`config.mk`:
```
export PLATFORM = asap7
export DESIGN_NAME = rr_req_frontend_flat
export DESIGN_NICKNAME = d
export VERILOG_FILES = /design/src/rtl/rr_req_frontend_if.sv /design/src/rtl/rr_req_frontend.sv /design/src/flat_wrapper.sv
export SDC_FILE = /design/constraint.sdc
export NUM_CORES = 1
export LEC_CHECK = 0
export ABC_AREA = 1
export BUFFER_PORTS_ARGS = -buffer_cell BUFx2_ASAP7_75t_R
export CAP_MARGIN = 25
export CORE_AREA = 1 1 20.6 22.7
export CORNER = BC
export CTS_CLUSTER_SIZE = 24
export DETAILED_ROUTE_END_ITERATION = 12
export DIE_AREA = 0 0 21.6 23.7
export HOLD_SLACK_MARGIN = 5.0
export PLACE_DENSITY_LB_ADDON = 0.12
export SYNTH_ARGS = -nofsm -noshare
export SYNTH_HDL_FRONTEND = slang
export SYNTH_SLANG_ARGS = --single-unit
```
`constraint.sdc`:
```
# times in ps, capacitances in fF
create_clock -name i_clk -period 520 [get_ports i_clk]
set_input_delay 78 -clock i_clk [delete_from_list [all_inputs] [get_ports i_clk]]
set_output_delay 78 -clock i_clk [all_outputs]
set_load 5 [all_outputs]
```
`src/rtl/rr_req_frontend_if.sv`:
```
// rr_req_frontend_if: bundle of client push, arbiter req/grant and output bus signals
// for the round-robin requester front end.
//   master : client/arbiter side (drives in_valid, in_data, grant)
//   slave  : front end side (drives in_ready, req, out_*, err_*, stale_cnt)
interface rr_req_frontend_if #(
  parameter int unsigned N  = 8,
  parameter int unsigned DW = 8
);
  logic [N-1:0]    in_valid;
  logic [N*DW-1:0] in_data;
  logic [N-1:0]    in_ready;
  logic [N-1:0]    req;
  logic [N-1:0]    grant;
  logic            out_valid;
  logic [DW-1:0]   out_data;
  logic [2:0]      out_id;
  logic            err_stale;
  logic            err_multi;
  logic [7:0]      stale_cnt;

  modport master (
    output in_valid, in_data, grant,
    input  in_ready, req, out_valid, out_data, out_id, err_stale, err_multi, stale_cnt
  );

  modport slave (
    input  in_valid, in_data, grant,
    output in_ready, req, out_valid, out_data, out_id, err_stale, err_multi, stale_cnt
  );
endinterface

```
`src/rtl/rr_req_frontend.sv`:
```
// rr_req_frontend: per-channel FIFOs feeding an 8-way round-robin arbiter. Drives req
// from FIFO occupancy, pops the channel named by a one-hot grant and registers its head
// entry onto a shared output bus. Flags stale (empty-channel) and multi-hot grants.
// Ports:
//   i_clk  : clock, rising edge
//   i_rst  : synchronous active-high reset
//   io_bus : slave modport (in_valid/in_data/in_ready, req/grant, out_*, err_*, stale_cnt)
module rr_req_frontend #(
  parameter int unsigned N     = 8,
  parameter int unsigned DW    = 8,
  parameter int unsigned DEPTH = 4
) (
  input logic              i_clk,
  input logic              i_rst,
  rr_req_frontend_if.slave io_bus
);
  localparam int unsigned PW = $clog2(DEPTH);
  localparam int unsigned CW = $clog2(DEPTH + 1);

  logic [DW-1:0] r_mem  [N][DEPTH];
  logic [PW-1:0] r_wptr [N];
  logic [PW-1:0] r_rptr [N];
  logic [CW-1:0] r_cnt  [N];

  logic          r_out_valid;
  logic [DW-1:0] r_out_data;
  logic [2:0]    r_out_id;
  logic          r_err_stale;
  logic          r_err_multi;
  logic [7:0]    r_stale_cnt;

  logic [N-1:0]  w_push;
  logic [N-1:0]  w_pop;
  logic [N-1:0]  w_nonempty;
  logic [N-1:0]  w_ready;
  logic          w_onehot;
  logic          w_multi;
  logic          w_stale;
  logic [2:0]    w_gnt_id;
  logic [DW-1:0] w_head;

  // Grant is ignored entirely while reset is asserted.
  assign w_onehot = !i_rst && (io_bus.grant != '0) &&
                    ((io_bus.grant & (io_bus.grant - N'(1))) == '0);
  assign w_multi  = !i_rst && (io_bus.grant != '0) && !w_onehot;
  assign w_stale  = w_onehot && ((io_bus.grant & w_nonempty) == '0);

  always_comb begin
    w_gnt_id = '0;
    w_head   = '0;
    for (int i = 0; i < N; i++) begin
      w_nonempty[i] = (r_cnt[i] != '0);
      w_ready[i]    = (r_cnt[i] != CW'(DEPTH));
      w_push[i]     = io_bus.in_valid[i] && w_ready[i];
      w_pop[i]      = io_bus.grant[i] && w_onehot && w_nonempty[i];
      // Drop req in the cycle the last entry is granted so the arbiter never regrants it.
      io_bus.req[i] = (r_cnt[i] > CW'(1)) || ((r_cnt[i] == CW'(1)) && !w_pop[i]);
      if (io_bus.grant[i]) w_gnt_id = 3'(i);
      if (w_pop[i])        w_head   = r_mem[i][r_rptr[i]];
    end
  end

  assign io_bus.in_ready = w_ready;

  // Storage needs no reset: pointers and counts define what is valid.
  always_ff @(posedge i_clk) begin
    for (int i = 0; i < N; i++) begin
      if (!i_rst && w_push[i]) r_mem[i][r_wptr[i]] <= io_bus.in_data[i*DW +: DW];
    end
  end

  always_ff @(posedge i_clk) begin
    if (i_rst) begin
      for (int i = 0; i < N; i++) begin
        r_wptr[i] <= '0;
        r_rptr[i] <= '0;
        r_cnt[i]  <= '0;
      end
      r_out_valid <= 1'b0;
      r_out_data  <= '0;
      r_out_id    <= '0;
      r_err_stale <= 1'b0;
      r_err_multi <= 1'b0;
      r_stale_cnt <= '0;
    end else begin
      for (int i = 0; i < N; i++) begin
        if (w_push[i]) r_wptr[i] <= r_wptr[i] + PW'(1);
        if (w_pop[i])  r_rptr[i] <= r_rptr[i] + PW'(1);
        if (w_push[i] && !w_pop[i])      r_cnt[i] <= r_cnt[i] + CW'(1);
        else if (!w_push[i] && w_pop[i]) r_cnt[i] <= r_cnt[i] - CW'(1);
      end
      r_out_valid <= (w_pop != '0);
      if (w_pop != '0) begin
        r_out_data <= w_head;
        r_out_id   <= w_gnt_id;
      end
      if (w_stale) r_err_stale <= 1'b1;
      if (w_multi) r_err_multi <= 1'b1;
      if (w_stale && (r_stale_cnt != 8'hFF)) r_stale_cnt <= r_stale_cnt + 8'd1;
    end
  end

  assign io_bus.out_valid = r_out_valid;
  assign io_bus.out_data  = r_out_data;
  assign io_bus.out_id    = r_out_id;
  assign io_bus.err_stale = r_err_stale;
  assign io_bus.err_multi = r_err_multi;
  assign io_bus.stale_cnt = r_stale_cnt;
endmodule

```
`src/flat_wrapper.sv`:
```
// flat-port wrapper written by rule: the top's interface ports become plain ports
module rr_req_frontend_flat 
#(
  parameter int unsigned N     = 8,
  parameter int unsigned DW    = 8,
  parameter int unsigned DEPTH = 4
)
  (i_clk, i_rst, io_bus_in_valid, io_bus_in_data, io_bus_grant, io_bus_in_ready, io_bus_req, io_bus_out_valid, io_bus_out_data, io_bus_out_id, io_bus_err_stale, io_bus_err_multi, io_bus_stale_cnt);
  rr_req_frontend_if #(.N(N), .DW(DW)) io_bus_i ();
  input logic i_clk;
  input logic i_rst;
  input wire logic [$bits(io_bus_i.in_valid)-1:0] io_bus_in_valid;
  input wire logic [$bits(io_bus_i.in_data)-1:0] io_bus_in_data;
  input wire logic [$bits(io_bus_i.grant)-1:0] io_bus_grant;
  output wire logic [$bits(io_bus_i.in_ready)-1:0] io_bus_in_ready;
  output wire logic [$bits(io_bus_i.req)-1:0] io_bus_req;
  output wire logic [$bits(io_bus_i.out_valid)-1:0] io_bus_out_valid;
  output wire logic [$bits(io_bus_i.out_data)-1:0] io_bus_out_data;
  output wire logic [$bits(io_bus_i.out_id)-1:0] io_bus_out_id;
  output wire logic [$bits(io_bus_i.err_stale)-1:0] io_bus_err_stale;
  output wire logic [$bits(io_bus_i.err_multi)-1:0] io_bus_err_multi;
  output wire logic [$bits(io_bus_i.stale_cnt)-1:0] io_bus_stale_cnt;
  assign io_bus_i.in_valid = io_bus_in_valid;
  assign io_bus_i.in_data = io_bus_in_data;
  assign io_bus_i.grant = io_bus_grant;
  assign io_bus_in_ready = io_bus_i.in_ready;
  assign io_bus_req = io_bus_i.req;
  assign io_bus_out_valid = io_bus_i.out_valid;
  assign io_bus_out_data = io_bus_i.out_data;
  assign io_bus_out_id = io_bus_i.out_id;
  assign io_bus_err_stale = io_bus_i.err_stale;
  assign io_bus_err_multi = io_bus_i.err_multi;
  assign io_bus_stale_cnt = io_bus_i.stale_cnt;
  rr_req_frontend #(.N(N), .DW(DW), .DEPTH(DEPTH)) u_core (.i_clk(i_clk), .i_rst(i_rst), .io_bus(io_bus_i));
endmodule
```
`asap7_excerpts/config.mk`:
```
# Excerpt of asap7/config.mk
# A value set with ?= is a default, which the design's own settings replace.
export DONT_USE_CELLS          = *x1p*_ASAP7* *xp*_ASAP7*
export DONT_USE_CELLS          += SDF* ICG*
export MIN_ROUTING_LAYER       ?= M2
export MIN_CLK_ROUTING_LAYER   ?= M4
export MAX_ROUTING_LAYER       ?= M7
```
`asap7_excerpts/tech.lef`:
```
# Excerpt of asap7/lef/asap7_tech_1x_201209.lef
LAYER M1
  TYPE ROUTING ;
  DIRECTION VERTICAL ;
  PITCH 0.036 ;
  WIDTH 0.018 ;
END M1
LAYER M2
  TYPE ROUTING ;
  DIRECTION HORIZONTAL ;
  WIDTH 0.018 ;
  PITCH 0.045 0.036 ;
END M2
LAYER M3
  TYPE ROUTING ;
  DIRECTION VERTICAL ;
  PITCH 0.036 ;
  WIDTH 0.018 ;
END M3
LAYER M4
  TYPE ROUTING ;
  DIRECTION HORIZONTAL ;
  PITCH 0.048 ;
  WIDTH 0.024 ;
END M4
LAYER M5
  TYPE ROUTING ;
  DIRECTION VERTICAL ;
  PITCH 0.048 ;
  WIDTH 0.024 ;
END M5
LAYER M6
  TYPE ROUTING ;
  DIRECTION HORIZONTAL ;
  PITCH 0.064 ;
  WIDTH 0.032 ;
END M6
LAYER M7
  TYPE ROUTING ;
  DIRECTION VERTICAL ;
  PITCH 0.064 ;
  WIDTH 0.032 ;
  TYPE ROUTING ;
  DIRECTION VERTICAL ;
END M7
# Excerpt of asap7/lef/asap7sc7p5t_28_R_1x_220121a.lef
SITE asap7sc7p5t
  CLASS CORE ;
  SIZE 0.054 BY 0.270 ;
END asap7sc7p5t
```
`asap7_excerpts/setRC.tcl`:
```
# Excerpt of asap7/setRC.tcl
# kohm/um and fF/um, for estimates until the routed wires are extracted.
set_layer_rc -layer M2 -resistance 4.62311E-02 -capacitance 1.84542E-01
set_layer_rc -layer M3 -resistance 3.63251E-02 -capacitance 1.53955E-01
set_layer_rc -layer M4 -resistance 2.03083E-02 -capacitance 1.89434E-01
set_layer_rc -layer M5 -resistance 1.93005E-02 -capacitance 1.71593E-01
set_layer_rc -layer M6 -resistance 1.18619E-02 -capacitance 1.76146E-01
set_layer_rc -layer M7 -resistance 1.25311E-02 -capacitance 1.47030E-01
set_wire_rc -signal -resistance 3.23151E-02 -capacitance 1.73323E-01
set_wire_rc -clock -resistance 5.13971E-02 -capacitance 1.44549E-01
```
`asap7_excerpts/cells.lib`:
```
/* Parts of the Liberty data used for synthesis and timing (excerpt, values as in the source). It
   holds, for a selection of cell families, the type with the most instances after synthesis (run
   1). Some cells of the worst setup path after layout (run 1) are included. Delay tables are given
   for some arcs of that path. The other tables are samples, cut to their first index points. Units
   and nominal conditions, the same in each file, are given once. Other cells, attributes and tables
   are omitted. */
/* asap7/lib/NLDM/asap7sc7p5t_AO_RVT_FF_nldm_211120.lib.gz */
library (asap7sc7p5t_AO_RVT_FF_nldm_211120) {
  delay_model : table_lookup;
  capacitive_load_unit (1,ff);
  leakage_power_unit : "1pW";
  time_unit : "1ps";
  voltage_unit : "1V";
  nom_temperature : 0;
  nom_voltage : 0.77;
  operating_conditions (PVT_0P77V_0C) {
    process : 1;
    temperature : 0;
    voltage : 0.77;
  }
  power_lut_template (power_template_7x7_x1) {
    variable_1 : input_transition_time;
    variable_2 : total_output_net_capacitance;
  }
  cell (AO21x1_ASAP7_75t_R) {
    area : 0.08748;
    leakage_power () {
      value : 82.0151;
    }
    pin (Y) {
      direction : output;
      function : "(A1 * A2) + (B)";
      max_capacitance : 46.08;
      internal_power () {
        related_pin : "B";
        when : "(!A1 * !A2)";
        rise_power (power_template_7x7_x1) {
          index_1 ("5, 10");
          index_2 ("0.72, 1.44");
          values ( \
            "0.124563, 0.130423", \
            "0.118582, 0.123404" \
          );
        }
      }
    }
    pin (A1) {
      direction : input;
      capacitance : 0.620008;
      rise_capacitance : 0.620008;
      fall_capacitance : 0.611597;
    }
    pin (A2) {
      direction : input;
      capacitance : 0.634173;
      rise_capacitance : 0.634173;
      fall_capacitance : 0.634001;
    }
    pin (B) {
      direction : input;
      capacitance : 0.634463;
      rise_capacitance : 0.626818;
      fall_capacitance : 0.634463;
    }
  }
}
/* asap7/lib/NLDM/asap7sc7p5t_INVBUF_RVT_FF_nldm_220122.lib.gz */
library (asap7sc7p5t_INVBUF_RVT_FF_nldm_211120) {
  lu_table_template (delay_template_7x7_x1) {
    variable_1 : input_net_transition;
    variable_2 : total_output_net_capacitance;
  }
  cell (BUFx2_ASAP7_75t_R) {
    area : 0.0729;
    pin (Y) {
      direction : output;
      function : "A";
      max_capacitance : 92.16;
      timing () {
        related_pin : "A";
        timing_sense : positive_unate;
        timing_type : combinational;
        cell_rise (delay_template_7x7_x1) {
          index_1 ("5, 10, 20, 40, 80, 160, 320");
          index_2 ("1.44, 2.88, 5.76, 11.52, 23.04, 46.08, 92.16");
          values ( \
            "12.833, 15.1458, 19.2469, 27.0069, 42.2618, 72.6543, 133.354", \
            "14.375, 16.6819, 20.7855, 28.5441, 43.7948, 74.1835, 134.892", \
            "17.1077, 19.4002, 23.4934, 31.2509, 46.5124, 76.8973, 137.61", \
            "20.8177, 23.184, 27.2907, 35.1222, 50.3904, 80.7705, 141.482", \
            "25.6039, 28.1015, 32.3042, 40.0777, 55.4388, 85.8452, 146.558", \
            "31.6728, 34.398, 38.8072, 46.5747, 61.8341, 92.0182, 152.527", \
            "38.4882, 41.6179, 46.4592, 54.3858, 69.8277, 100.137, 160.306" \
          );
        }
      }
    }
    pin (A) {
      direction : input;
      capacitance : 0.577042;
      rise_capacitance : 0.577042;
      fall_capacitance : 0.576706;
    }
  }
}
/* asap7/lib/NLDM/asap7sc7p5t_SIMPLE_RVT_FF_nldm_211120.lib.gz */
library (asap7sc7p5t_SIMPLE_RVT_FF_nldm_250407) {
  lu_table_template (delay_template_7x7) {
    variable_1 : input_net_transition;
    variable_2 : total_output_net_capacitance;
  }
  cell (NAND2x2_ASAP7_75t_R) {
    area : 0.1458;
    pin (Y) {
      direction : output;
      function : "(!A) + (!B)";
      max_capacitance : 92.16;
      timing () {
        related_pin : "A";
        timing_sense : negative_unate;
        timing_type : combinational;
        cell_rise (delay_template_7x7) {
          index_1 ("5, 10, 20, 40, 80, 160, 320");
          index_2 ("1.44, 2.88, 5.76, 11.52, 23.04, 46.08, 92.16");
          values ( \
            "7.70223, 9.71987, 13.6363, 21.3366, 36.6264, 67.135, 128.084", \
            "9.34862, 11.3785, 15.3199, 23.0438, 38.3531, 68.8662, 129.848", \
            "12.2252, 14.6549, 18.7669, 26.515, 41.8539, 72.3806, 133.367", \
            "16.3774, 19.5022, 24.8643, 33.517, 48.88, 79.4439, 140.475", \
            "22.4811, 26.5498, 33.5988, 44.9362, 62.9085, 93.5507, 154.657", \
            "31.7285, 37.1278, 46.3945, 61.2255, 84.9883, 121.485, 183.076", \
            "46.8582, 53.7978, 65.5195, 85.1937, 116.415, 164.683, 238.864" \
          );
        }
      }
    }
    pin (A) {
      direction : input;
      capacitance : 2.09909;
      rise_capacitance : 2.09909;
      fall_capacitance : 2.03619;
    }
    pin (B) {
      direction : input;
      capacitance : 2.22176;
      rise_capacitance : 2.21795;
      fall_capacitance : 2.22176;
    }
  }
  cell (NOR2x1_ASAP7_75t_R) {
    area : 0.08748;
    cell_leakage_power : 45.8729;
    leakage_power () {
      value : 45.8729;
    }
    pin (Y) {
      direction : output;
      function : "(!A * !B)";
      max_capacitance : 46.08;
    }
    pin (A) {
      direction : input;
      capacitance : 1.08944;
      rise_capacitance : 1.05275;
      fall_capacitance : 1.08944;
    }
    pin (B) {
      direction : input;
      capacitance : 1.10419;
      rise_capacitance : 1.10419;
      fall_capacitance : 1.10223;
    }
  }
  cell (NOR2x2_ASAP7_75t_R) {
    area : 0.1458;
    pin (Y) {
      direction : output;
      function : "(!A * !B)";
      max_capacitance : 92.16;
      timing () {
        related_pin : "B";
        timing_sense : negative_unate;
        timing_type : combinational;
        cell_fall (delay_template_7x7) {
          index_1 ("5, 10, 20, 40, 80, 160, 320");
          index_2 ("1.44, 2.88, 5.76, 11.52, 23.04, 46.08, 92.16");
          values ( \
            "5.86813, 7.70801, 11.1926, 17.9782, 31.4243, 58.2218, 111.784", \
            "7.20706, 9.18673, 12.7118, 19.545, 33.0224, 59.8424, 113.377", \
            "8.93499, 11.553, 15.7468, 22.679, 36.2024, 63.0602, 116.682", \
            "11.2469, 14.6501, 20.1329, 28.7236, 42.6161, 69.531, 123.135", \
            "14.3224, 18.793, 26.023, 37.358, 54.6758, 82.4575, 136.105", \
            "18.4472, 24.3319, 33.7411, 48.7668, 71.5415, 106.529, 162.142", \
            "23.7494, 31.6237, 44.0818, 63.6772, 93.9787, 140.067, 210.148" \
          );
        }
      }
    }
    pin (A) {
      direction : input;
      capacitance : 2.10831;
      rise_capacitance : 2.03878;
      fall_capacitance : 2.10831;
    }
    pin (B) {
      direction : input;
      capacitance : 2.22658;
      rise_capacitance : 2.22658;
      fall_capacitance : 2.22236;
    }
  }
}
/* asap7/lib/NLDM/asap7sc7p5t_SEQ_RVT_FF_nldm_220123.lib */
library (asap7sc7p5t_SEQ_RVT_FF_nldm_220123) {
  power_lut_template (passive_power_template_7x1) {
    variable_1 : input_transition_time;
  }
  cell (DFFHQNx1_ASAP7_75t_R) {
    area : 0.2916;
    leakage_power () {
      value : 150.698;
    }
    pin (QN) {
      direction : output;
      function : "IQN";
      max_capacitance : 46.08;
    }
    pin (CLK) {
      direction : input;
      capacitance : 0.52201;
      rise_capacitance : 0.517449;
      fall_capacitance : 0.52201;
      internal_power () {
        when : "(!D * !QN)";
        fall_power (passive_power_template_7x1) {
          index_1 ("5, 10");
          values ( \
            "0.729938, 0.724046" \
          );
        }
      }
    }
    pin (D) {
      direction : input;
      capacitance : 0.62135;
      rise_capacitance : 0.62135;
      fall_capacitance : 0.619256;
    }
    ff (IQN,IQNN) {
      clocked_on : "CLK";
      next_state : "!D";
    }
  }
}
```
## Yosys cells after proc, flatten, opt, wreduce, memory -nomap -nowiden

Memory sizes are Yosys's and may differ from the RTL's.
Cells that the tools add are included.

- Memory bits (writable): 312
- Logic and storage cells: 459
- Output and inout port bits: 38
- Flip-flop bits (word level): 22
- Memories kept: 4

Memories:

| name | words | bits a word | rd ports | clocked after memory_dff | write ports | line | RTL |
|---|---|---|---|---|---|---|---|
| u_core.r_mem | 8 | 32 | 8 | 0 | 8 | rr_req_frontend.sv:20 | `logic [DW-1:0] r_mem [N][DEPTH];` |
| u_core.r_cnt | 8 | 3 | 8 | 0 | 8 | rr_req_frontend.sv:23 | `logic [CW-1:0] r_cnt [N];` |
| u_core.r_rptr | 8 | 2 | 8 | 0 | 8 | rr_req_frontend.sv:22 | `logic [PW-1:0] r_rptr [N];` |
| u_core.r_wptr | 8 | 2 | 8 | 0 | 8 | rr_req_frontend.sv:21 | `logic [PW-1:0] r_wptr [N];` |

- Magnitude comparators: 32
- $add $sub $neg: 34
- Equal/unequal tests: 17
- Reductions and logical operators: 107
- Muxes and demuxes: 209
- Bitwise logic cells: 50

Operator list:

| operator | number |
|---|---|
| $mux W32 | 8 |
| $mux W8 | 32 |
| $bmux W8 S2 | 8 |
| $demux W8 S2 | 8 |
| $mux W1 | 115 |
| $logic_and A1 B1 Y1 | 69 |
| $mux W3 | 20 |
| $ge A3 B3 Y1 const B | 16 |
| $not A2 Y3 | 16 |
| $mux W2 | 18 |
| $add A2 B1 Y2 const B | 16 |
| $or A1 B1 Y1 | 32 |
| $add A3 B1 Y3 const B | 8 |
| $eq A3 B1 Y1 const B | 8 |
| $gt A3 B1 Y1 const B | 8 |
| $lt A3 B1 Y1 const B | 8 |
| $ne A3 B3 Y1 const B | 8 |
| $reduce_bool A3 Y1 | 8 |
| $sub A3 B1 Y3 const B | 8 |
| $logic_not A1 Y1 | 18 |
| $and A8 B8 Y8 | 2 |
| $logic_not A8 Y1 | 2 |
| $reduce_bool A8 Y1 | 2 |
| $add A8 B1 Y8 const B | 1 |
| other kinds (3) | 10 |

## Longest topological paths before layout

Gate-level depths: netlist (run 1).

- Depth after elaboration: 14
- Gate-level depth with buffers: 15
- Gate-level depth less buffers: 13

## Worst setup path before layout (run 1)

No wires, ideal clock.

- Kind: input-to-output
- Start point: in io_bus_grant[6]
- End point: out io_bus_req[0]
- Data arrival time: 230.9 ps
- Stages on the path: 10
- Path buffers: 2
- Data required time: 442.0 ps
- Path slack: 211.1 ps
- Cell sequence: NOR2x1 -> NAND2x1 -> INVx1 -> AOI21x1 -> NAND2x2 -> NOR2x2 -> BUFx12f -> NAND2x2 -> BUFx2 -> AO21x1

- Word-level cells in the longest chain between the ends: 9
- Elaborated cells on any way between the ends: 11
- Classes of those cells: add/sub (1); bitwise (1); reduce/logical (9)

Ends and longest elaborated chain:

| item | line | RTL |
|---|---|---|
| start, declared | flat_wrapper.sv:14 | `input wire logic [$bits(io_bus_i.grant)-1:0] io_bus_grant;` |
| $sub A8 B1 Y8 | rr_req_frontend.sv:44 | `((io_bus.grant & (io_bus.grant - N'(1))) == '0);` |
| $and A8 B8 Y8 | rr_req_frontend.sv:44 |  |
| $logic_not A8 Y1 | rr_req_frontend.sv:44 |  |
| $logic_and A1 B1 Y1 * | rr_req_frontend.sv:43 | `assign w_onehot = !i_rst && (io_bus.grant != '0) &&` |
| $logic_and A1 B1 Y1 * (2 in series) | rr_req_frontend.sv:55 | `w_pop[i] = io_bus.grant[i] && w_onehot && w_nonempty[i];` |
| $logic_not A1 Y1 * | rr_req_frontend.sv:57 | `io_bus.req[i] = (r_cnt[i] > CW'(1)) \|\| ((r_cnt[i] == CW'(1)) && !w_pop[i]);` |
| $logic_and A1 B1 Y1 * | rr_req_frontend.sv:57 |  |
| $logic_or A1 B1 Y1 * | rr_req_frontend.sv:57 |  |
| end, declared | flat_wrapper.sv:16 | `output wire logic [$bits(io_bus_i.req)-1:0] io_bus_req;` |

Every way passes the cells marked *; elsewhere a longest branch is shown, timed or not.

## Worst setup path after layout (run 1)

- Start point: in io_bus_grant[0]
- End point: out io_bus_req[1]

Same word-level chain as after synthesis.

## Cells and area after synthesis (run 1), for the excerpt's cell types

Cells by type:

| cell | number | area of all instances (sq um) |
|---|---|---|
| AO21x1 | 607 | 53.100 |
| DFFHQNx1 | 334 | 97.394 |
| NOR2x1 | 320 | 27.994 |
| BUFx2 | 111 | 8.092 |
| NAND2x2 | 8 | 1.166 |
| NOR2x2 | 4 | 0.583 |
| types not in the excerpt (27) | 465 | 40.270 |
| total | 1849 | 228.600 |

## Worst setup path after layout (run 1), arc by arc

Loads are pin plus wire capacitance. Wire resistance can move a delay away from a plain table lookup.

- Kind: input-to-output
- Arrival at the input port: 78.0 ps

Arc by arc:

| cell | pins | edge in and out | input wire delay (ps) | input slew (ps) | fanout | output load (fF) | arc delay (ps) | output arrival (ps) |
|---|---|---|---|---|---|---|---|---|
| BUFx2 | A -> Y | rise -> rise | 0.2 | 0.6 | 5 | 5.74 | 17.2 | 95.4 |
| NOR2x1 | A -> Y | rise -> fall | 1.3 | 21.4 | 2 | 2.72 | 16.7 | 113.4 |
| NAND2x2 | A -> Y | fall -> rise | 0.2 | 20.2 | 3 | 3.23 | 15.1 | 128.7 |
| OAI21x1 | A2 -> Y | rise -> fall | 0.4 | 17.2 | 2 | 2.89 | 12.8 | 141.9 |
| NAND2x2 | A -> Y | fall -> rise | 0.2 | 18.3 | 1 | 2.52 | 13.4 | 155.5 |
| NOR2x2 | B -> Y | rise -> fall | 0.3 | 14.9 | 11 | 19.00 | 29.1 | 185.0 |
| NAND2x1 | B -> Y | fall -> rise | 1.0 | 56.1 | 15 | 17.67 | 67.2 | 253.2 |
| AO21x1 | A1 -> Y | rise -> rise | 3.9 | 118.4 | 1 | 1.41 | 23.2 | 280.3 |
| BUFx2 | A -> Y | rise -> rise | 0.3 | 13.4 | 1 | 5.10 | 20.6 | 301.1 |

- Data arrival time: 301.5 ps
- Data required time: 442.0 ps
- Path slack: 140.5 ps

==> insert_results.sql, run 1 <==
INSERT INTO impl_metrics (metric_group, metric, value, unit) VALUES
('run_status', 'outcome', 'completed', ''),
('route', 'drtAntennaViolNets', '0', ''),
('synth', 'synthTopCellsByCount', '607 x AO21x1_ASAP7_75t_R, 334 x DFFHQNx1_ASAP7_75t_R, 320 x NOR2x1_ASAP7_75t_R, 115 x INVx1_ASAP7_75t_R, 111 x BUFx2_ASAP7_75t_R', ''),
('synth', 'ys_dominant_reg_cell', 'DFFHQNx1_ASAP7_75t_R', ''),
('floorplan', 'total_number_of_placement_rows', '80', ''),
('setup_path', 'critPathLaunchType', 'input pin', ''),
('synth', 'synth.ff_latch_count', '334', ''),
('cts', 'clkLatencyLatePin', '69', 'ps'),
('setup_path', 'timing.critical_path.fanout_max', '15', ''),
('placement', 'post_dp_cell_area', '234', 'µm²'),
('sta', 'final.setup.tns', '0', 'ps'),
('synth', 'fraction_of_synthesis_flops_using_an_asynchronous_set_or_reset_pin', '0', '%'),
('route', 'viasPerCell', '7.55', ''),
('floorplan', 'start_util', '54.1', '%'),
('sta', 'slew-limit-headroom', '62.9', '%'),
('cts', 'cts_resized', '0', ''),
('synth', 'post-synth-top-count-cell', 'AO21x1_ASAP7_75t_R', ''),
('setup_path', 'path_class', 'input pin to output port', ''),
('cts', 'max-clock-path-buffers', '3', ''),
('cts', 'cts.sinks', '334', ''),
('job', 'max_cap_violations', '0', ''),
('synth', 'synthesis.area', '229', 'µm²'),
('global_routing', 'grt.total_usage', '10.7', '%'),
('cts', 'cts_hold_repair.buffers', '0', ''),
('synth', 'synth.lib_cells_used.distinct', '33', ''),
('sta', 'grt_setup_unrepaired', 'no', ''),
('worst_hold_path', 'holdCritPathClass', 'input pin to register', ''),
('synth', 'leading_cell_types_by_total_area_after_synthesis', 'DFFHQNx1_ASAP7_75t_R 43%, AO21x1_ASAP7_75t_R 23%, NOR2x1_ASAP7_75t_R 12%, BUFx2_ASAP7_75t_R 3.5%, NAND2x1_ASAP7_75t_R 2.9%', ''),
('cells_and_area', 'num-fill-cells', '2309', ''),
('floorplan', 'design.core.area', '422', 'µm²'),
('setup_path', 'timing.critical_path.required', '442', 'ps'),
('route', 'drt_first_iter_violations', '363', ''),
('cts', 'cts_made_buffers', '18', ''),
('route', 'drt-pass1-iter-count', '4', ''),
('cells_and_area', 'n_antenna_cell', '0', ''),
('synth', 'yosysTopAreaCell', 'DFFHQNx1_ASAP7_75t_R', ''),
('cts', 'clock_transition_at_the_register_clock_pins_on_the_worst_setup_and_hold_paths_after_cts', '15', 'ps'),
('cts', 'cts_max_level', '1', ''),
('placement', 'dp_hpwl', '3250', 'µm'),
('route', 'wl_m2', '1970', 'µm'),
('pwr', 'cellPowerDensity', '12800', 'nW/µm²'),
('global_routing', 'wire_length_of_the_first_global_routing_pass', '7160', 'µm'),
('route', 'drc', '0', ''),
('cells_and_area', 'layout_cell_share_with_drive_strength_beyond_1', '14.5', '%'),
('cells_and_area', 'seq_area', '97.4', 'µm²'),
('floorplan', 'io_pins', '120', ''),
('synth', 'synth.yosys.warnings', '1', ''),
('sta', 'timing.fmax', '2630', 'MHz'),
('route', 'vias', '15464', ''),
('synth', 'seq_area_frac_synth', '42.6', '%'),
('sta', 'final.period_utilization', '73.0', '%'),
('cells_and_area', 'fin_nets', '1960', ''),
('cts', 'cts_tree', 'built', ''),
('sta', 'report.final.setup_viol', '0', ''),
('synth', 'syn_avg_cell_area', '0.124', 'µm²'),
('sta', 'finalWorstPathRequiredPeriod', '380', 'ps'),
('pwr', 'power.leakage', '149', 'nW'),
('cells_and_area', 'multiInputGateArea', '118', 'µm²'),
('floorplan', 'fp.dieW', '21.6', 'µm'),
('floorplan', 'die_h', '23.7', 'µm'),
('synth', 'syn_nets', '1931', ''),
('route', 'routed_wl', '4620', 'µm'),
('cells_and_area', 'layout-area-overhead-vs-synth', '5.38', '%'),
('route', 'drt-wirelength-per-cell', '2.25', 'µm'),
('cells_and_area', 'final_design_area_no_fill', '241', 'µm²'),
('sta', 'final.hold.worst_slack', '24.7', 'ps'),
('sta', 'worst_pin_slew', '119', 'ps'),
('setup_path', 'worstPathArrival', '302', 'ps'),
('sta', 'fin_skew', '8.08', 'ps'),
('global_routing', 'globalRoute.totalOverflow', '0', ''),
('sta', 'final-hold-violation-count', '0', '');
-- per-layer routing --
metal  vias to the layer above  part of all wire (%)  GRT usage [%]
M5                           0                   2.3           1.84
M3                         705                    47           21.1
M1                        6221                     -              -
M7                           -                     0              0
M6                           0                     0              0
M2                        8432                    43           27.6
M4                         106                   7.7           1.77
-- logic make-up after synthesis --
family	count (synthesis)	share of synthesized area (%)
xor+xnor	5	0.351
simple gates	571	22.6
compound gates	709	28.5
buf+inv	230	5.94
flops	334	42.6
-- layout make-up --
class | instances | share of cell area, %
sequential | 334 | 40.4
multi-input combinational | 1285 | 48.8
clock buffer | 28 | 2.91
clock inverter | 2 | 0.0605
tap | 160 | 1.94
inverter | 117 | 2.14
timing repair buffer | 122 | 3.71
-- metrics by stage --
step | worst slack (ps) | cells | util [%]
finish | 140 | 2048 | 57.1
global route | 131 | 2048 | 57.1
CTS | 141 | 2048 | 57.1
detailed placement | 141 | 2018 | 55.4
global placement | 145 | 2018 | 55.4
floorplan | 211 | 1849 | -
-- state kept, by name, indices dropped and copies added, names as in the netlist --
signal	cells
u_core.r_mem	256
u_core.r_cnt	24
u_core.r_rptr	16
u_core.r_wptr	16
u_core.io_bus.out_data	8
u_core.io_bus.stale_cnt	8
u_core.io_bus.out_id	3
u_core.io_bus.err_multi	1
u_core.io_bus.err_stale	1
u_core.io_bus.out_valid	1
-- critical path, cell delays in order --
cell and delay [ps]:
BUFx2_ASAP7_75t_R 17, NOR2x1_ASAP7_75t_R 17, NAND2x2_ASAP7_75t_R 15, OAI21x1_ASAP7_75t_R 13, NAND2x2_ASAP7_75t_R 13, NOR2x2_ASAP7_75t_R 29
NAND2x1_ASAP7_75t_R 67, AO21x1_ASAP7_75t_R 23, BUFx2_ASAP7_75t_R 21
-- report_power, final --
| part | switching [mW] | internal [mW] | total [mW] |
|---|---|---|---|
| logic | 0.305 | 0.425 | 0.730 |
| registers | 0.200 | 1.45 | 1.65 |
| clock network | 0.334 | 0.375 | 0.709 |
| total | 0.838 | 2.25 | 3.09 |
-- worst paths after layout --
check	start	end	slack [ps]
max	io_bus_grant[0]	io_bus_req[1]	140
min	io_bus_in_data[32]	u_core.r_mem[1][16]	25
max reg2reg	u_core.r_rptr[0][2]	u_core.io_bus.out_data[3]	232
min reg2reg	u_core.r_cnt[0][1]	u_core.r_cnt[0][1]	41
-- layout by cell type (no fill, tap or decap), types with 4 or more instances in the layout --
cell,netlist,routed
NOR2x1_ASAP7_75t_R,320,320
NAND2x1_ASAP7_75t_R,75,75
BUFx12_ASAP7_75t_R,0,4
BUFx16f_ASAP7_75t_R,0,16
BUFx2_ASAP7_75t_R,111,123
XOR2x2_ASAP7_75t_R,5,5
OAI21x1_ASAP7_75t_R,19,19
AO21x1_ASAP7_75t_R,607,607
AOI211x1_ASAP7_75t_R,4,4
DFFHQNx1_ASAP7_75t_R,334,334
AND2x2_ASAP7_75t_R,66,66
AOI21x1_ASAP7_75t_R,29,29
AND3x1_ASAP7_75t_R,73,73
OA21x2_ASAP7_75t_R,29,29
NOR2x2_ASAP7_75t_R,4,4
NAND2x2_ASAP7_75t_R,8,8
AO22x1_ASAP7_75t_R,6,6
AOI22x1_ASAP7_75t_R,5,5
INVx1_ASAP7_75t_R,115,115
NAND3x1_ASAP7_75t_R,10,10
OR3x1_ASAP7_75t_R,4,4
(Power assumes the default switching activity.)
==> inputs of run 2 (changes only) <==
Settings changed: ABC_AREA 1 to 0, CORE_AREA 1 1 20.6 22.7 to 1 1 21 23.2, DIE_AREA 0 0 21.6 23.7 to 0 0 22 24.2.
Clock period 520 ps to 340 ps, I/O delays scaled along.
==> insert_results.sql, run 2 <==
INSERT INTO impl_metrics (metric_group, metric, value, unit) VALUES
('pwr', 'power.internal', '3.65', 'mW'),
('setup_path', 'critPathLaunch', 'io_bus_grant[2]', ''),
('cells_and_area', 'seq_area', '97.4', 'µm²'),
('pwr', 'share_clk_of_total_power', '21.7', '%'),
('sta', 'final.hold.worst_slack', '8.62', 'ps'),
('synth', 'synth-compound-area-share', '25.4', '%'),
('route', 'drt-wirelength-per-cell', '2.18', 'µm'),
('cells_and_area', 'layout-area-overhead-vs-synth', '7.52', '%'),
('synth', 'syn-instance-count', '1953', ''),
('sta', 'maxSlewViolCount', '0', ''),
('floorplan', 'die_area', '532', 'µm²'),
('worst_hold_path', 'startpoint_of_the_tightest_hold_check_path', 'io_bus_in_data[19]', ''),
('floorplan', 'fp.dieW', '22', 'µm'),
('synth', 'syn_nets', '2035', ''),
('placement', 'dp_hpwl', '3520', 'µm'),
('cts', 'cts.sinks', '334', ''),
('placement', 'portBuffers', '119', ''),
('cts', 'cts_tree', 'built', ''),
('global_routing', 'grt_max_degree', '51', ''),
('global_routing', 'gr-max-usage-layer', 'M2', ''),
('sta', 'timing.final.ws_setup', '12.0', 'ps'),
('synth', 'largest_family_of_logic_cells_by_synthesized_area', 'compound AO/OA/AOI/OAI gates', ''),
('setup_path', 'timing.critical_path.required', '289', 'ps'),
('synth', 'synth_largest_type_area_fraction', '40.7', '%'),
('global_routing', 'm4_usage_in_global_routing', '1.75', '%'),
('setup_path', 'timing.critical_path.fanout_max', '27', ''),
('cts', 'clkLatencyLatePin', '69', 'ps'),
('setup_path', 'critical_path.endpoint_type', 'output port', ''),
('synth', 'synth_simple_gate_area_share', '25.1', '%'),
('synth', 'synth.yosys.warnings', '1', ''),
('global_routing', 'grt_util_m2', '25.2', '%'),
('global_routing', 'globalRoute.totalOverflow', '0', ''),
('cells_and_area', 'layout_cell_share_with_drive_strength_beyond_1', '25.9', '%'),
('floorplan', 'total_number_of_placement_rows', '81', ''),
('floorplan', 'io_pins', '120', ''),
('cells_and_area', 'num-fill-cells', '2426', ''),
('pwr', 'p_sw_share', '29.2', '%'),
('synth', 'synth_fa_ha_area_share', '0', '%'),
('cts', 'cts_made_buffers', '19', ''),
('route', 'drt_first_iter_violations', '345', ''),
('global_routing', 'wire_length_of_the_first_global_routing_pass', '7600', 'µm'),
('setup_path', 'r2r_end', 'u_core.io_bus.stale_cnt[7]', ''),
('cells_and_area', 'fin_util', '59.1', '%'),
('route', 'drtAntennaViolNets', '0', ''),
('setup_path', 'timing.rr.start', 'u_core.r_cnt[2][0]', ''),
('pwr', 'power.combinational.fraction', '27.3', '%'),
('placement', 'gpl.final_weighted_congestion', '0.583', ''),
('cells_and_area', 'final_design_area_no_fill', '258', 'µm²'),
('route', 'drc', '0', ''),
('setup_path', 'r2r_cells', '7', ''),
('sta', 'final-hold-violation-count', '0', ''),
('cells_and_area', 'fin_nets', '2130', ''),
('cts', 'cts_max_level', '1', ''),
('setup_path', 'path_class', 'input pin to output port', ''),
('pwr', 'finalPower', '5.16', 'mW'),
('sta', 'final.setup.tns', '0', 'ps'),
('sta', 'grt_setup_unrepaired', 'no', ''),
('synth', 'yosysTopAreaCell', 'DFFHQNx1_ASAP7_75t_R', ''),
('synth', 'ys_dominant_reg_cell', 'DFFHQNx1_ASAP7_75t_R', ''),
('global_routing', 'first_global_vias', '15120', ''),
('route', 'routed_wl', '4840', 'µm'),
('synth', 'syn_avg_cell_area', '0.123', 'µm²'),
('floorplan', 'design.core.area', '436', 'µm²'),
('sta', 'slew-limit-headroom', '54.9', '%'),
('floorplan', 'start_util', '55.0', '%'),
('sta', 'report.final.setup_viol', '0', ''),
('worst_hold_path', 'holdCritPathClass', 'input pin to register', ''),
('synth', 'fraction_of_synthesis_flops_using_an_asynchronous_set_or_reset_pin', '0', '%'),
('synth', 'seq_area_frac_synth', '40.7', '%'),
('synth', 'leading_cell_types_by_total_area_after_synthesis', 'DFFHQNx1_ASAP7_75t_R 41%, AO21x1_ASAP7_75t_R 12%, NOR2x1_ASAP7_75t_R 9.7%, NAND2x1_ASAP7_75t_R 6.0%, OA211x2_ASAP7_75t_R 5.9%', ''),
('synth', 'synth_xor_xnor_area_share', '1.00', '%'),
('cts', 'clock_transition_at_the_register_clock_pins_on_the_worst_setup_and_hold_paths_after_cts', '18', 'ps'),
('synth', 'synth.ff_latch_count', '334', ''),
('route', 'vias', '16593', ''),
('cts', 'cts.repair_timing.setup_buffer_count', '0', ''),
('cells_and_area', 'final_common_cell', 'DFFHQNx1_ASAP7_75t_R', ''),
('sta', 'finalWorstPathRequiredPeriod', '328', 'ps'),
('floorplan', 'die_h', '24.2', 'µm'),
('placement', 'placed_cells_incl_taps', '2125', ''),
('sta', 'fin_skew', '7.33', 'ps'),
('sta', 'final.period_utilization', '96.5', '%'),
('cells_and_area', 'largest_register_ffs', '256', ''),
('cells_and_area', 'n_antenna_cell', '0', ''),
('synth', 'synthTopCellsByCount', '334 x DFFHQNx1_ASAP7_75t_R, 329 x AO21x1_ASAP7_75t_R, 265 x NOR2x1_ASAP7_75t_R, 200 x INVx1_ASAP7_75t_R, 165 x NAND2x1_ASAP7_75t_R', ''),
('pwr', 'ir_drop_worst_vdd', '7650', 'µV'),
('setup_path', 'worstPathArrival', '277', 'ps'),
('setup_path', 'worst-r2r-setup-slack', '63', 'ps'),
('route', 'viasPerCell', '7.47', ''),
('global_routing', 'm3_grt_util', '23.0', '%'),
('pwr', 'power.leakage', '161', 'nW'),
('sta', 'timing.fmax', '3050', 'MHz'),
('sta', 'worst_pin_slew', '144', 'ps'),
('setup_path', 'critPathLaunchType', 'input pin', ''),
('placement', 'dp_slack', '17.0', 'ps'),
('cts', 'max-clock-path-buffers', '3', ''),
('setup_path', 'worstSetupEndpoint', 'io_bus_req[2]', ''),
('pwr', 'seqPwrFrac', '51.1', '%'),
('cells_and_area', 'highest_count_cells_in_the_layout_ignoring_fill_and_taps', '333 x DFFHQNx1_ASAP7_75t_R, 329 x AO21x1_ASAP7_75t_R, 265 x NOR2x1_ASAP7_75t_R, 200 x INVx1_ASAP7_75t_R, 187 x BUFx2_ASAP7_75t_R', ''),
('run_status', 'outcome', 'completed', ''),
('cts', 'cts.root.buffer_cell', 'BUFx8_ASAP7_75t_R', ''),
('job', 'max_cap_violations', '0', ''),
('cells_and_area', 'post_layout_nonfiller_instances', '2221', ''),
('placement', 'post_dp_cell_area', '245', 'µm²'),
('global_routing', 'grt.total_usage', '10.8', '%'),
('synth', 'synth.lib_cells_used.distinct', '34', ''),
('synth', 'synthesis.area', '240', 'µm²'),
('route', 'drt-pass1-iter-count', '7', ''),
('synth', 'post-synth-top-count-cell', 'DFFHQNx1_ASAP7_75t_R', ''),
('cells_and_area', 'multiInputGateArea', '123', 'µm²'),
('pwr', 'cellPowerDensity', '20000', 'nW/µm²'),
('pwr', 'total_switching_power', '1.50', 'mW');
-- run 2: cell types whose count changed after synthesis, moves of 16 or more --
cell	delta
AO21x1_ASAP7_75t_R	-278
OR2x2_ASAP7_75t_R	+39
NAND2x1_ASAP7_75t_R	+90
NOR2x1_ASAP7_75t_R	-55
BUFx2_ASAP7_75t_R	+21
OA21x2_ASAP7_75t_R	+29
AND2x2_ASAP7_75t_R	-30
OR3x1_ASAP7_75t_R	+49
OA211x2_ASAP7_75t_R	+120
INVx1_ASAP7_75t_R	+85
AND4x1_ASAP7_75t_R	+16
-- run 2: worst min-delay path by stage --
| stage | to | depth (start not counted) | slack (ps) |
|---|---|---|---|
| floorplan | u_core.io_bus.err_stale | 1 | 35 |
| global placement | u_core.io_bus.err_stale | 1 | 37 |
| detailed placement | u_core.io_bus.err_stale | 1 | 39 |
| CTS | u_core.r_cnt[7][0] | 2 | 7 |
| global route | u_core.r_cnt[7][0] | 2 | 6 |
| finish | u_core.r_mem[0][75] | 3 | 9 |
-- run 2: critical path, cell delays in order --
cell and delay, ps:
BUFx2_ASAP7_75t_R 19, OR4x2_ASAP7_75t_R 43, AND3x1_ASAP7_75t_R 19, OA31x2_ASAP7_75t_R 43
AND2x2_ASAP7_75t_R 38, OA211x2_ASAP7_75t_R 27, INVx1_ASAP7_75t_R 8, BUFx2_ASAP7_75t_R 20
-- run 2: kinds of logic after synthesis --
| group | after synthesis |
|---|---|
| XOR/XNOR | 15 |
| buffers and inverters | 335 |
| flip-flops | 334 |
| AO/OA/AOI/OAI | 598 |
| AND/OR/NAND/NOR | 671 |
-- run 2: layer usage --
metal	wire length [µm]	part of all wire (%)
M2	1920	40
M3	2420	50
M4	364	7.5
M5	137	2.8
M6	0	0
M7	0	0
-- run 2: cell type report --
cell class	instances	area share (%)
clock buffer	30	2.81
sequential	334	37.8
inverter	200	3.40
timing repair buffer	209	6.13
tap	162	1.83
clock inverter	2	0.113
multi-input combinational	1284	47.9
-- run 2: repair_timing --
action | 4_1_cts | 5_1_grt
hold buffers | 64 | 0
gates resized for setup | 0 | 1
hold endpoints to repair | 256 | 0
setup endpoints to repair | 0 | 1
-- run 2: power by group through the flow --
stage	Sequential (mW)	Clock, mW	Combinational, mW
2_1_floorplan	2.64	0	1.25
3_3_place_gp	2.68	0	1.37
3_5_place_dp	2.68	0	1.38
4_1_cts	2.64	1.13	1.41
5_1_grt	2.66	1.16	1.48
6_report	2.63	1.12	1.41
